==> config.mk <==
export PLATFORM = ihp-sg13g2
export DESIGN_NAME = sqr_pwm_gen
export DESIGN_NICKNAME = d
export VERILOG_FILES = /design/src/rtl/sqr_pkg.sv /design/src/rtl/phase_acc.sv /design/src/rtl/sqr_pwm_gen.sv
export SDC_FILE = /design/constraint.sdc
export NUM_CORES = 1
export LEC_CHECK = 0
export BUFFER_PORTS_ARGS = -buffer_cell sg13g2_buf_2
export CORE_AREA = 25 25 112 201
export DETAILED_ROUTE_END_ITERATION = 10
export DIE_AREA = 0 0 137 226
export PLACE_DENSITY = 0.88
export SYNTH_ARGS = -nofsm -noshare
export SYNTH_HDL_FRONTEND = slang
export SYNTH_SLANG_ARGS = --single-unit
export TNS_END_PERCENT = 1
==> constraint.sdc <==
create_clock -name clk -period 3.2 [get_ports clk]
set_clock_uncertainty 0.1 [all_clocks]
set_input_delay 0 -clock clk [delete_from_list [all_inputs] [get_ports clk]]
set_output_delay 0 -clock clk [all_outputs]
set_load 0.01 [all_outputs]
==> src/rtl/sqr_pkg.sv <==
// Shared types and level helpers for the square/PWM DAC generator.
// Level arithmetic is done in 32-bit unsigned; callers cast to DAC_W.
package sqr_pkg;

  typedef enum logic [1:0] {
    ST_IDLE  = 2'd0,
    ST_RUN   = 2'd1,
    ST_BURST = 2'd2
  } sqr_state_e;

  // Offset-binary midscale code, 2^(dac_w-1).
  function automatic logic [31:0] f_mid(input int unsigned dac_w);
    return 32'd1 << (dac_w - 32'd1);
  endfunction

  // Half-swing for an amplitude code: (amp+1) scaled into the upper DAC bits.
  function automatic logic [31:0] f_step(input logic [31:0] amp,
                                         input int unsigned amp_w,
                                         input int unsigned dac_w);
    return (amp + 32'd1) << (dac_w - 32'd1 - amp_w);
  endfunction

endpackage

==> src/rtl/phase_acc.sv <==
// Phase accumulator with carry-out wrap detect.
// wrap is the combinational carry of acc + inc for the current cycle.
module phase_acc #(
  parameter int unsigned ACC_W  = 16,
  parameter int unsigned FREQ_W = 12
) (
  input  logic              clk,
  input  logic              rst,
  input  logic              clr,
  input  logic [FREQ_W-1:0] inc,
  output logic [ACC_W-1:0]  acc,
  output logic              wrap
);

  localparam int unsigned SUM_W = ACC_W + 1;

  logic [ACC_W:0] w_sum;

  assign w_sum = {1'b0, acc} + SUM_W'(inc);
  assign wrap  = w_sum[ACC_W];

  always_ff @(posedge clk) begin
    if (rst || clr) begin
      acc <= '0;
    end else begin
      acc <= w_sum[ACC_W-1:0];
    end
  end

endmodule

==> src/rtl/sqr_pwm_gen.sv <==
// Square/PWM DAC generator: phase-accumulator timebase, continuous or burst mode.
// Frequency, amplitude, phase and duty are shadowed and only reloaded on entry and at wraps.
module sqr_pwm_gen
  import sqr_pkg::*;
#(
  parameter int unsigned ACC_W   = 16,
  parameter int unsigned FREQ_W  = 12,
  parameter int unsigned PHASE_W = 8,
  parameter int unsigned AMP_W   = 3,
  parameter int unsigned DAC_W   = 14,
  parameter int unsigned CNT_W   = 16
) (
  input  logic               clk,
  input  logic               rst,
  input  logic               en,
  input  logic               mode,
  input  logic               start,
  input  logic [FREQ_W-1:0]  state_freq,
  input  logic [AMP_W-1:0]   state_amp,
  input  logic [PHASE_W-1:0] state_phase,
  input  logic [PHASE_W-1:0] state_duty,
  input  logic [CNT_W-1:0]   burst_len,
  output logic [DAC_W-1:0]   DAC_in,
  output logic               busy,
  output logic               period_tick
);

  localparam logic [31:0]      MID      = f_mid(DAC_W);
  localparam logic [DAC_W-1:0] MID_CODE = DAC_W'(MID);

  sqr_state_e         r_state;
  sqr_state_e         w_state_nxt;
  logic [FREQ_W-1:0]  r_sh_freq;
  logic [AMP_W-1:0]   r_sh_amp;
  logic [PHASE_W-1:0] r_sh_phase;
  logic [PHASE_W-1:0] r_sh_duty;
  logic [CNT_W-1:0]   r_cnt;
  logic [CNT_W-1:0]   w_cnt_nxt;
  logic [DAC_W-1:0]   r_dac;
  logic [DAC_W-1:0]   w_dac_nxt;
  logic               r_busy;
  logic               r_tick;
  logic               w_tick_nxt;
  logic               w_load;
  logic               w_clr;
  logic [ACC_W-1:0]   w_acc;
  logic               w_wrap;
  logic               w_active;
  logic               w_wrap_v;
  logic [PHASE_W-1:0] w_pidx;
  logic               w_high;
  logic [31:0]        w_step;
  logic [DAC_W-1:0]   w_lvl;

  phase_acc #(
    .ACC_W  (ACC_W),
    .FREQ_W (FREQ_W)
  ) u_phase_acc (
    .clk  (clk),
    .rst  (rst),
    .clr  (w_clr),
    .inc  (r_sh_freq),
    .acc  (w_acc),
    .wrap (w_wrap)
  );

  // Only the top PHASE_W accumulator bits address the waveform.
  if (ACC_W > PHASE_W) begin : g_acc_lsb
    logic w_unused_lsb;
    assign w_unused_lsb = ^w_acc[ACC_W-PHASE_W-1:0];
  end

  assign w_active = (r_state != ST_IDLE);
  assign w_wrap_v = w_active && w_wrap && en;

  // Waveform level for the current accumulator value and shadows.
  assign w_pidx = w_acc[ACC_W-1 -: PHASE_W] + r_sh_phase;
  assign w_high = (w_pidx < r_sh_duty);
  assign w_step = f_step(32'(r_sh_amp), AMP_W, DAC_W);
  assign w_lvl  = w_high ? DAC_W'(MID + w_step - 32'd1) : DAC_W'(MID - w_step);

  // Accumulator sits at zero in IDLE and is zeroed on any exit to IDLE.
  assign w_clr = (r_state == ST_IDLE) || (w_state_nxt == ST_IDLE);

  always_comb begin
    w_state_nxt = r_state;
    w_load      = 1'b0;
    w_cnt_nxt   = r_cnt;
    w_tick_nxt  = 1'b0;
    w_dac_nxt   = MID_CODE;
    case (r_state)
      ST_IDLE: begin
        if (en && !mode) begin
          w_state_nxt = ST_RUN;
          w_load      = 1'b1;
        end else if (en && mode && start && (burst_len != '0)) begin
          w_state_nxt = ST_BURST;
          w_load      = 1'b1;
          w_cnt_nxt   = burst_len;
        end
      end
      ST_RUN: begin
        w_dac_nxt = w_lvl;
        if (!en) begin
          w_state_nxt = ST_IDLE;
        end else if (w_wrap_v) begin
          w_load     = 1'b1;
          w_tick_nxt = 1'b1;
        end
      end
      ST_BURST: begin
        w_dac_nxt = w_lvl;
        if (!en) begin
          w_state_nxt = ST_IDLE;
        end else if (w_wrap_v) begin
          w_load     = 1'b1;
          w_tick_nxt = 1'b1;
          w_cnt_nxt  = r_cnt - CNT_W'(1);
          if (r_cnt == CNT_W'(1)) begin
            w_state_nxt = ST_IDLE;
          end
        end
      end
      default: begin
        w_state_nxt = ST_IDLE;
      end
    endcase
  end

  always_ff @(posedge clk) begin
    if (rst) begin
      r_state    <= ST_IDLE;
      r_sh_freq  <= '0;
      r_sh_amp   <= '0;
      r_sh_phase <= '0;
      r_sh_duty  <= '0;
      r_cnt      <= '0;
      r_dac      <= MID_CODE;
      r_busy     <= 1'b0;
      r_tick     <= 1'b0;
    end else begin
      r_state <= w_state_nxt;
      r_cnt   <= w_cnt_nxt;
      r_dac   <= w_dac_nxt;
      r_busy  <= (w_state_nxt != ST_IDLE);
      r_tick  <= w_tick_nxt;
      if (w_load) begin
        r_sh_freq  <= state_freq;
        r_sh_amp   <= state_amp;
        r_sh_phase <= state_phase;
        r_sh_duty  <= state_duty;
      end
    end
  end

  assign DAC_in      = r_dac;
  assign busy        = r_busy;
  assign period_tick = r_tick;

endmodule

# == Word-level counts from Yosys, hierarchy flattened ==
# Index checks and enable logic that the tools add are counted.
# Widths: inputs -> output; s select.
# totals
ff_bits,81
output_inout_bits,16
word_cells,62
# classes
n_addsub,7
n_lt_le_gt_ge,1
n_eq_ne,7
mux,18
bitwise_logic,1
reduce_logical,18
# op_table
cell,n
$mux 16,4
$pmux 16 s2,1
$add 16x12->17,1
$eq 16x1->1 const B,1
$reduce_bool 16->1,1
$sub 16x1->16 const B,1
$add 14x14->14 const A,1
$mux 14,1
$sub 14x1->14 const B,1
$sub 14x14->14 const A,1
$mux 2,6
$add 8x8->8,1
$lt 8x8->1,1
$logic_and 1x1->1,6
$ne 2x2->1 const B,3
$pmux 2 s3,1
$reduce_bool 2->1,3
$reduce_and 5->1,1
$add 3x1->4 const B,1
$logic_not 2->1,2
$mux 1,4
$reduce_or 2->1,2
$eq 2x1->1 const B,1
$eq 2x2->1 const B,1
other kinds (5),6

# == Depth between registers and ports, before layout ==
# Gate-level depths: netlist (run 1).
# logic_depth
depth_word,9
ltp_mapped,14

# == Cells and area by module ==
# From an unflattened synthesis (run 1), not the netlist that was laid out.
# hier_totals
cells_unflattened,544
area_unflattened_um2,8332.9
# by_module_without_submodules
module,instances,cells_per_inst,area_per_inst_um2
sqr_pwm_gen,1,413,6411.4
phase_acc,1,131,1921.4

# == Worst setup path after synthesis (run 1) ==
# No wires, ideal clock.
# synth_path
path_kind,flip-flop to flip-flop
startpoint,register u_phase_acc.acc[9]
endpoint,register r_dac[10] (netlist: DAC_in[10])
arrival_ns,1.658
required_ns,2.982
path_slack_ns,1.325
path_stages_with_launch,12
path_buffers,1
synth_period_minus_slack_ns,1.875
cell_sequence,dfrbpq_1 > buf_16 > a22oi_1 > or4_1 > a22oi_1 > xnor2_1 > a21oi_1 > or4_1 > a221oi_1 > nor3_1 > o21ai_1 > a21o_1
# synth_via
elab_chain_cells,3
# synth_lines
item,line_no,rtl
from (decl),phase_acc.sv:11,"output logic [ACC_W-1:0] acc,"
from (signal assigned),phase_acc.sv:26,acc <= w_sum[ACC_W-1:0];
$add 8x8->8,sqr_pwm_gen.sv:77,assign w_pidx = w_acc[ACC_W-1 -: PHASE_W] + r_sh_phase;
$lt 8x8->1,sqr_pwm_gen.sv:78,assign w_high = (w_pidx < r_sh_duty);
$mux 14,sqr_pwm_gen.sv:80,assign w_lvl = w_high ? DAC_W'(MID + w_step - 32'd1) : DAC_W'(MID - w_step);
to (signal assigned),sqr_pwm_gen.sv:144,r_dac <= w_dac_nxt;
to (decl),sqr_pwm_gen.sv:39,logic [DAC_W-1:0] r_dac;
# No other way between the ends.
# A chain may end at the register's enable or synchronous reset.

# == Worst setup path after layout (run 1) ==
# layout_path
startpoint,register r_sh_freq[0]
endpoint,register r_sh_phase[7]
# layout_via
elab_chain_cells,6
# layout_lines
item,line_no,rtl
from (decl),sqr_pwm_gen.sv:33,logic [FREQ_W-1:0] r_sh_freq;
from (signal assigned),sqr_pwm_gen.sv:148,r_sh_freq <= state_freq;
$add 16x12->17,phase_acc.sv:19,"assign w_sum = {1'b0, acc} + SUM_W'(inc);"
$logic_and 1x1->1 (2 in a row),sqr_pwm_gen.sv:74,assign w_wrap_v = w_active && w_wrap && en;
$mux 1,"sqr_pwm_gen.sv:106, sqr_pwm_gen.sv:115",
$mux 1,sqr_pwm_gen.sv:104,if (!en) begin
$pmux 1 s2,sqr_pwm_gen.sv:91,case (r_state)
to (signal assigned),sqr_pwm_gen.sv:150,r_sh_phase <= state_phase;
to (decl),sqr_pwm_gen.sv:35,logic [PHASE_W-1:0] r_sh_phase;
# No other way between the ends.

==> flow_summary.toml, run 1 <==
[timing]
slew_headroom_pct = 84.8
fanout_violations = 1
finalHoldViolCount = 0
rsz0062_at_grt = "false"
fin_crit_sh_pct = 88.0
setup_viol = 0
worstMarginPinSlew_ns = 0.381
clock.fmax_mhz = 355
tns_ns = 0
fin_crit_ns = 2.82
drv_slew = 0

[drt]
drc = 0
wl_metal4_um = 737
routed.top_layer = "Metal4"
avgRoutedWirePerCell_um = 22.4
drt_pass1_iterations = 4
drt_iter0_markers = 302
wirelength_mm = 16.6
dr_wl_metal3_mm = 6.05
avgViaCountPerCell = 5.64
dr_total_vias = 4172
metal2Wirelength_mm = 9.76
final_antenna_net_count = 0

[clocking]
h-tree-depth = 4
cts.sinks = 72
root_buffer = "buf_8"
cts_buffers = 17
clkTransAtPathRegs_ns = 0.03
clockBufferDepth = 2
cts_tree = "built"
clock_latency_ns = 0.30
post-cts-setup-buffers = 0

[yosys]
syn_area_um2 = 8050
syn_area_per_cell_um2 = 14.9
synth_top_cell_area_share_pct = 43.8
synth_top_area_cell = "dfrbpq_1"
yosysWarnings = 1
netlist-cell-type-count = 34
ys_ff_latch = 72
ys_seq_area_share_pct = 43.8
synth_area_leaders = "dfrbpq_1 44%, a21oi_1 5.9%, nand2_1 5.4%, nor2_1 5.1%, nand2b_1 4.3%"
syn_inst = 541

[finish]
stdcell_count = 740
post_route_cells_drive_above_1_share_pct = 12.2
nets = 786
antenna_cells = 0
syn_to_final_growth_pct = 30.8
mostFrequentLayoutCells = "72 x dfrbpq_1, 72 x tiehi, 67 x buf_2"

[power_and_ir_drop]
peakVddDrop_uv = 3370
p_per_area_nw_per_um2 = 247
p_leak_uw = 0.357

[placement]
place_inst = 665
hpwlAfterDp_mm = 12.3
io_buffers = 67
gp_congestion = 0.519

[worst_setup_path]
critical_path_peak_fanout = 8
reg2reg_depth = 13
critical_path_buf_inv_count = 3
worstSetupPathDepth = 13
crit_chain = "a21o_1 > a221oi_1 > nor3_1 > o21ai_1 > a21oi_2 > a22oi_1 > nor2_2 > nor3_1 > buf_1 > buf_1 > nand2b_1 > a21oi_1 > dlygate4sd3_1"
worst_path_largest_cell_delay_ns = 0.38
cp.required_ns = 3.28
path_delay_family = "compound AO/OA/AOI/OAI gates"
cp_slowest_cell = "dlygate4sd3_1"
crit_type = "register to register"
end_kind = "register"
arrival_ns = 2.89
cp-start-kind = "register"

[floorplanning]
fp.dieW_um = 137
die_area_um2 = 31000
taps = 0
core_um2 = 15000
rows = 46
start_util_pct = 53.6
ios = 68
die_y_um = 226

[global_route]
grt_max_degree = 17
grt_use_total_pct = 7.48
antenna_found_initial = 0
grt_pass1_vias = 4112
overflow = 0
grt_pass1_wl_mm = 26.5

[run_status]
violations = "fanout limit"
outcome = "complete, but fails checks"

[worst_hold_path]
hp-class = "primary input to register"
holdPathStages = 6

[job]
cap_violations = 0
[routing by layer]
layer	global-route usage [%]	vias to the layer above
Metal5	0	-
Metal3	9.70	145
Metal1	-	2210
Metal2	21.5	1817
Metal4	0.204	0
[metrics by stage]
step / hold WS (ns) / instance area, um^2 / setup WS [ns] / util (%) / total power (uW)
3_3_place_gp: 0.0677 / 8920 / 0.838 / 59.4 / 1490
3_5_place_dp: 0.0661 / 8920 / 0.718 / 59.4 / 1500
2_1_floorplan: -0.00106 / 8560 / 1.32 / - / 1430
4_1_cts: 0.0245 / 10500 / 0.454 / 70.1 / 2610
6_report: 0.0339 / 10500 / 0.382 / 70.1 / 2600
5_1_grt: 0.0455 / 10500 / 0.106 / 70.1 / 2680
[worst register-to-register path: stages (launching register included)]
cell	delay, ns
dfrbpq_1	0.21
a21o_1	0.14
a221oi_1	0.20
nor3_1	0.08
o21ai_1	0.25
a21oi_2	0.17
a22oi_1	0.33
nor2_2	0.18
nor3_1	0.13
buf_1	0.18
buf_1	0.18
nand2b_1	0.12
a21oi_1	0.06
dlygate4sd3_1	0.38
[Yosys cell counts]
cell	n
xor2_1	17
or3_2	3
mux2_1	6
or3_1	1
nor4_1	11
nor2_1	57
buf_2	13
or4_1	2
nand2_1	60
nor2b_1	10
buf_8	5
and2_1	12
nand3b_1	5
xnor2_1	22
buf_16	1
nand4_1	2
a21o_1	9
inv_1	19
a21oi_1	52
or2_2	1
a221oi_1	8
tiehi	1
or2_1	5
buf_4	1
nor3_1	16
nand3_1	8
a21oi_2	1
and3_1	4
a22oi_1	21
buf_1	23
nand2b_1	38
dfrbpq_1	72
o21ai_1	34
nor2_2	1
[where the power goes]
part           switching, uW  internal (uW)
logic                    122            123
registers               22.5           1260
clock network            314            754
total                    458           2140
[flip-flops by register name, indices dropped and copies added (netlist names)]
name / count
busy: 1
r_state: 2
u_phase_acc.acc: 16
r_sh_duty: 8
r_sh_phase: 8
r_sh_freq: 12
DAC_in: 5
period_tick: 1
r_cnt: 16
r_sh_amp: 3
[timing repair]
item                       CTS  global route
setup endpoints to repair    0             0
hold buffers                50             0
gates resized for setup      0             0
hold endpoints to repair    54             0
[final cells by class]
class                      count  area [um^2]
fill                         699         4490
multi-input combinational    406         3950
sequential                    72         3530
timing repair buffer         146         1630
clock buffer                  17          749
tie                           72          523
inverter                      19          103
clock inverter                 8         43.5
[kinds of logic (layout without fill, tap and decap cells)]
group | after synthesis | in the layout | share of synthesized area (%)
AND/OR/NAND/NOR | 236 | 236 | 25.1
AO/OA/AOI/OAI | 125 | 125 | 15.6
flip-flops | 72 | 72 | 43.8
buffers and inverters | 62 | 190 | 7.03
XOR/XNOR | 39 | 39 | 7.03
multiplexers | 6 | 6 | 1.35
other | 1 | 72 | 0.0902
[final timing paths]
check,from,to,slack [ns]
max,r_sh_freq[0],r_sh_phase[7],0.38
min,start,r_cnt[0],0.03
max reg2reg,r_sh_freq[0],r_sh_phase[7],0.38
min reg2reg,r_cnt[7],r_cnt[7],0.21
Power figures use the tool's default switching activity.
==> run 2, diff against run 1 <==
Settings changed: CORE_AREA 25 25 112 201 to 25 25 135 165, DIE_AREA 0 0 137 226 to 0 0 160 190, PLACE_DENSITY 0.88 to 0.86.
==> run 2 against run 1 <==
Net effect: count of clock-buffer cells in the layout unchanged; total power fell by 16%; maximum frequency fell by 1.7%; clock power shrank 41%; utilization increased by 0.067 points; critical endpoint is now r_sh_freq[11]; the flow still finishes with violations (fanout limit); global-route usage grew 0.44 points; sequential power hardly changed; critical path depth is 1 higher; cell area is 0.78% lower; via count rose by 4.5%; register-to-register slack lost 0.05 ns; sequential share of layout area up 0.26 points.
==> flow_summary.toml, run 2 (same netlist as run 1, synthesis figures left out) <==
[run_status]
outcome = "complete, but fails checks"
violations = "fanout limit"

[placement]
dp_slack_ns = 0.441
placed_cell_area_um2 = 8940
place_inst = 667
io_buffers = 67
gp_congestion = 0.531
hpwlAfterDp_mm = 12.4

[finish]
nets = 805
mostFrequentLayoutCells = "72 x dfrbpq_1, 72 x tiehi, 69 x buf_2"
stdcell_count = 759
fill_cells = 679
top_regs = "r_cnt: 16 flops, u_phase_acc.acc: 16 flops, r_sh_freq: 12 flops"
antenna_cells = 0
syn_to_final_growth_pct = 29.8
finalInstanceArea_um2 = 10400
regArea_um2 = 3530
post_route_cells_drive_above_1_share_pct = 12.3
multi_input_area_um2 = 3960

[drt]
drt_iter0_markers = 305
avgRoutedWirePerCell_um = 23.1
final_antenna_net_count = 0
drt_pass1_iterations = 5
wirelength_mm = 17.5
dr_total_vias = 4359
drc = 0
avgViaCountPerCell = 5.74

[power_and_ir_drop]
p_leak_uw = 0.354
p_per_area_nw_per_um2 = 208
peakVddDrop_uv = 3260

[global_route]
grt_use_total_pct = 7.92
overflow = 0
grt_max_degree = 17
grt_pass1_wl_mm = 27.9
grt_pass1_vias = 4245
antenna_found_initial = 0

[clocking]
clock_latency_ns = 0.33
clkTransAtPathRegs_ns = 0.03
clockBufferDepth = 2
root_buffer = "buf_4"
cts_tree = "built"
cts_buffers = 17
cts.sinks = 72
h-tree-depth = 4

[timing]
finalHoldViolCount = 0
tns_ns = 0
whs_ns = 0.0260
rsz0062_at_grt = "false"
fin_crit_ns = 2.87
slew_headroom_pct = 87.7
clock.fmax_mhz = 349
fanout_violations = 1
fin_crit_sh_pct = 89.6
setup_viol = 0
fin_ws_ns = 0.334
worstMarginPinSlew_ns = 0.309
drv_slew = 0

[worst_setup_path]
worst_path_largest_cell_delay_ns = 0.39
cpMostUsedCell = "buf_2"
crit_type = "register to register"
cp.required_ns = 3.32
crit_chain = "a21o_1 > a221oi_1 > nor3_1 > o21ai_1 > a21oi_2 > a22oi_1 > buf_2 > nor2_2 > nor3_2 > buf_2 > buf_1 > nand2b_1 > a21oi_1 > dlygate4sd3_1"
critical_path_peak_fanout = 8
cp_slowest_cell = "dlygate4sd3_1"
arrival_ns = 2.98
cp-start-kind = "register"
end_kind = "register"

[floorplanning]
die_y_um = 190
die_area_um2 = 30400
fp.dieW_um = 160
rows = 36
ios = 68
start_util_pct = 54.0
taps = 0
core_um2 = 14900

[job]
cap_violations = 0

[worst_hold_path]
hp-class = "primary input to register"
## run 2: cell types whose count changed in the layout (fill, tap and decap cells not counted)
cell | before | now
buf_16 | 16 | 0
buf_8 | 1 | 16
dlygate4sd3_1 | 50 | 64
buf_1 | 29 | 32
buf_2 | 67 | 69
buf_4 | 0 | 1
nor3_1 | 16 | 15
nor3_2 | 0 | 1
## run 2: layer usage
| layer | up-vias | global-route usage [%] | wire length, um |
|---|---|---|---|
| Metal1 | 2242 | - | - |
| Metal2 | 1946 | 23.4 | 10500 |
| Metal3 | 171 | 9.72 | 6000 |
| Metal4 | 0 | 0.192 | 1010 |
| Metal5 | - | 0 | 0 |
## run 2: final timing paths
| path | slack [ns] | depth (start not counted) | start | to |
|---|---|---|---|---|
| worst max-delay path | 0.33 | 14 | r_sh_freq[0] | r_sh_freq[11] |
| worst min register to register | 0.20 | 2 | r_sh_duty[3] | r_sh_duty[3] |
| worst min-delay path | 0.03 | 5 | mode | busy |
| worst max register to register | 0.33 | 14 | r_sh_freq[0] | r_sh_freq[11] |
## run 2: where the power goes
| group | switching (uW) | total [uW] | internal (uW) |
|---|---|---|---|
| combinational | 127 | 261 | 134 |
| clock | 245 | 629 | 384 |
| sequential | 23.2 | 1280 | 1260 |
| total | 395 | 2180 | 1780 |
## run 2: layout make-up
cell class | count | area share [%]
multi-input combinational | 406 | 37.9
clock inverter | 8 | 0.417
sequential | 72 | 33.8
timing repair buffer | 165 | 18.2
clock buffer | 17 | 3.75
tie | 72 | 5.00
inverter | 19 | 0.990
## run 2: metrics by stage
step	total power [uW]	utilization, %
final	2180	70.2
after global routing	2250	70.2
after CTS	2180	69.9
after detailed placement	1500	60.0
after global placement	1490	60.0
after floorplan	1430	-
## run 2: timing repair
item,4_1_cts,5_1_grt
setup buffers,0,3
gates resized for setup,0,1
hold buffers,64,0
endpoints found under the hold margin,54,0
endpoints found under the setup margin,0,14
## run 2: worst max-delay path: cells and delay by family, from the launching register on
kind / cells / cell delay, ns
AOI/OAI and AO/OA: 6 / 1.00
buffers and inverters: 4 / 0.91
and+or+nand+nor: 4 / 0.52
DFF: 1 / 0.23
==> run 3, diff against run 2 <==
Settings changed: GPL_TIMING_DRIVEN set to 0.
==> run 3 against run 2 <==
Net effect: critical endpoint is now r_sh_freq[4]; die area did not move; the run still ends with fanout limit unresolved; register-to-register slack gained 0.17 ns; critical path depth up 2.
==> flow_summary.toml, run 3 (same netlist as run 1, synthesis figures left out) <==
[run_status]
outcome = "complete, but fails checks"
violations = "fanout limit"

[floorplanning]
start_util_pct = 54.0
ios = 68
taps = 0
die_area_um2 = 30400
core_um2 = 14900
die_y_um = 190
fp.dieW_um = 160
rows = 36

[worst_setup_path]
cp.required_ns = 3.32
cp-start-kind = "register"
arrival_ns = 2.82
critical_path_peak_fanout = 8
end_kind = "register"
crit_type = "register to register"
reg2reg_depth = 16

[finish]
post_route_cells_drive_above_1_share_pct = 14.0
fill_cells = 704
fin_util_pct = 71.8
multi_input_area_um2 = 3950
nets = 827
stdcell_count = 781
regArea_um2 = 3530
layout_commonest_cell = "buf_2"
mostFrequentLayoutCells = "79 x buf_2, 72 x dfrbpq_1, 72 x tiehi"
top_regs = "r_cnt: 16 flops, u_phase_acc.acc: 16 flops, r_sh_freq: 12 flops"
syn_to_final_growth_pct = 32.8
antenna_cells = 0

[power_and_ir_drop]
peakVddDrop_uv = 1460
p_leak_uw = 0.336
p_per_area_nw_per_um2 = 205

[clocking]
cts_tree = "built"
h-tree-depth = 4
clock_latency_ns = 0.34
root_buffer = "buf_4"
clkTransAtPathRegs_ns = 0.03
clockBufferDepth = 2
cts.sinks = 72
cts_buffers = 17

[placement]
gp_congestion = 0.524
io_buffers = 66
place_inst = 697
hpwlAfterDp_mm = 13.7

[drt]
avgViaCountPerCell = 5.89
drc = 0
final_antenna_net_count = 0
dr_total_vias = 4599
avgRoutedWirePerCell_um = 24.2
drt_pass1_iterations = 5
wirelength_mm = 18.9
drt_iter0_markers = 341

[timing]
rsz0062_at_grt = "false"
worstMarginPinSlew_ns = 0.330
fin_crit_sh_pct = 84.4
drv_slew = 0
tns_ns = 0
slew_headroom_pct = 86.8
fanout_violations = 1
clock.fmax_mhz = 370
setup_viol = 0
whs_ns = 0.0203
fin_crit_ns = 2.70
finalHoldViolCount = 0

[global_route]
grt_pass1_vias = 4336
overflow = 0
antenna_found_initial = 0
grt_pass1_wl_mm = 29.6
grt_use_total_pct = 8.49
grt_max_degree = 17

[job]
cap_violations = 0

[worst_hold_path]
hp-class = "primary input to register"
holdPathStages = 6
run 3: report_power, final:
part / internal (uW) / switching, uW
registers: 1260 / 21.2
logic: 137 / 135
clock network: 385 / 252
total: 1780 / 409
run 3: final cells by class:
class                   count  share of cell area [%]
clock inverters             8                   0.407
inverters                  19                   0.967
repair buffers            144                    15.8
plain buffers              43                    4.33
multi-input cells         406                    36.9
clock buffers              17                    3.67
tie cells                  72                    4.89
flip-flops and latches     72                    33.0
run 3: worst paths after layout:
kind                   to          from  slack (ns)
max          r_sh_freq[4]  r_sh_freq[0]        0.50
min             r_cnt[14]         start        0.02
max reg2reg  r_sh_freq[4]  r_sh_freq[0]        0.50
min reg2reg  r_sh_duty[3]  r_sh_duty[3]        0.20
run 3: metal layers:
metal   track usage, %  part of all wire [%]  wire length (um)  up-vias
Metal2            25.2                    57             10800     2035
Metal4           0.622                   8.8              1670        0
Metal3            10.1                    34              6400      279
Metal1               -                     -                 -     2285
Metal5               0                     0                 0        -
run 3: timing repair:
| action | CTS | global route |
|---|---|---|
| endpoints found under the hold margin | 54 | 0 |
| setup endpoints to repair | 0 | 0 |
| setup buffers | 0 | 0 |
| hold buffers | 58 | 0 |
| resized for setup | 0 | 0 |
run 3: worst max-delay path, stage by stage, from the launching register on:
cell and delay, ns:
dfrbpq_1 0.22, a21o_1 0.14, a221oi_1 0.22, nor3_1 0.09
o21ai_1 0.10, buf_2 0.14, a21oi_2 0.12, a22oi_1 0.12
buf_4 0.15, nor2_2 0.08, nor3_1 0.10, buf_2 0.15
buf_2 0.12, buf_1 0.16, nand2b_1 0.11, a21oi_1 0.08
dlygate4sd3_1 0.40
run 3: metrics by stage:
step                worst slack, ns  power, uW  instance area (um^2)
finish                        0.500       2190                 10700
global route                  0.247       2270                 10700
CTS                           0.535       2190                 10700
detailed placement            0.864       1510                  9300
global placement               1.13       1500                  9160
floorplan                      1.32       1430                  8560
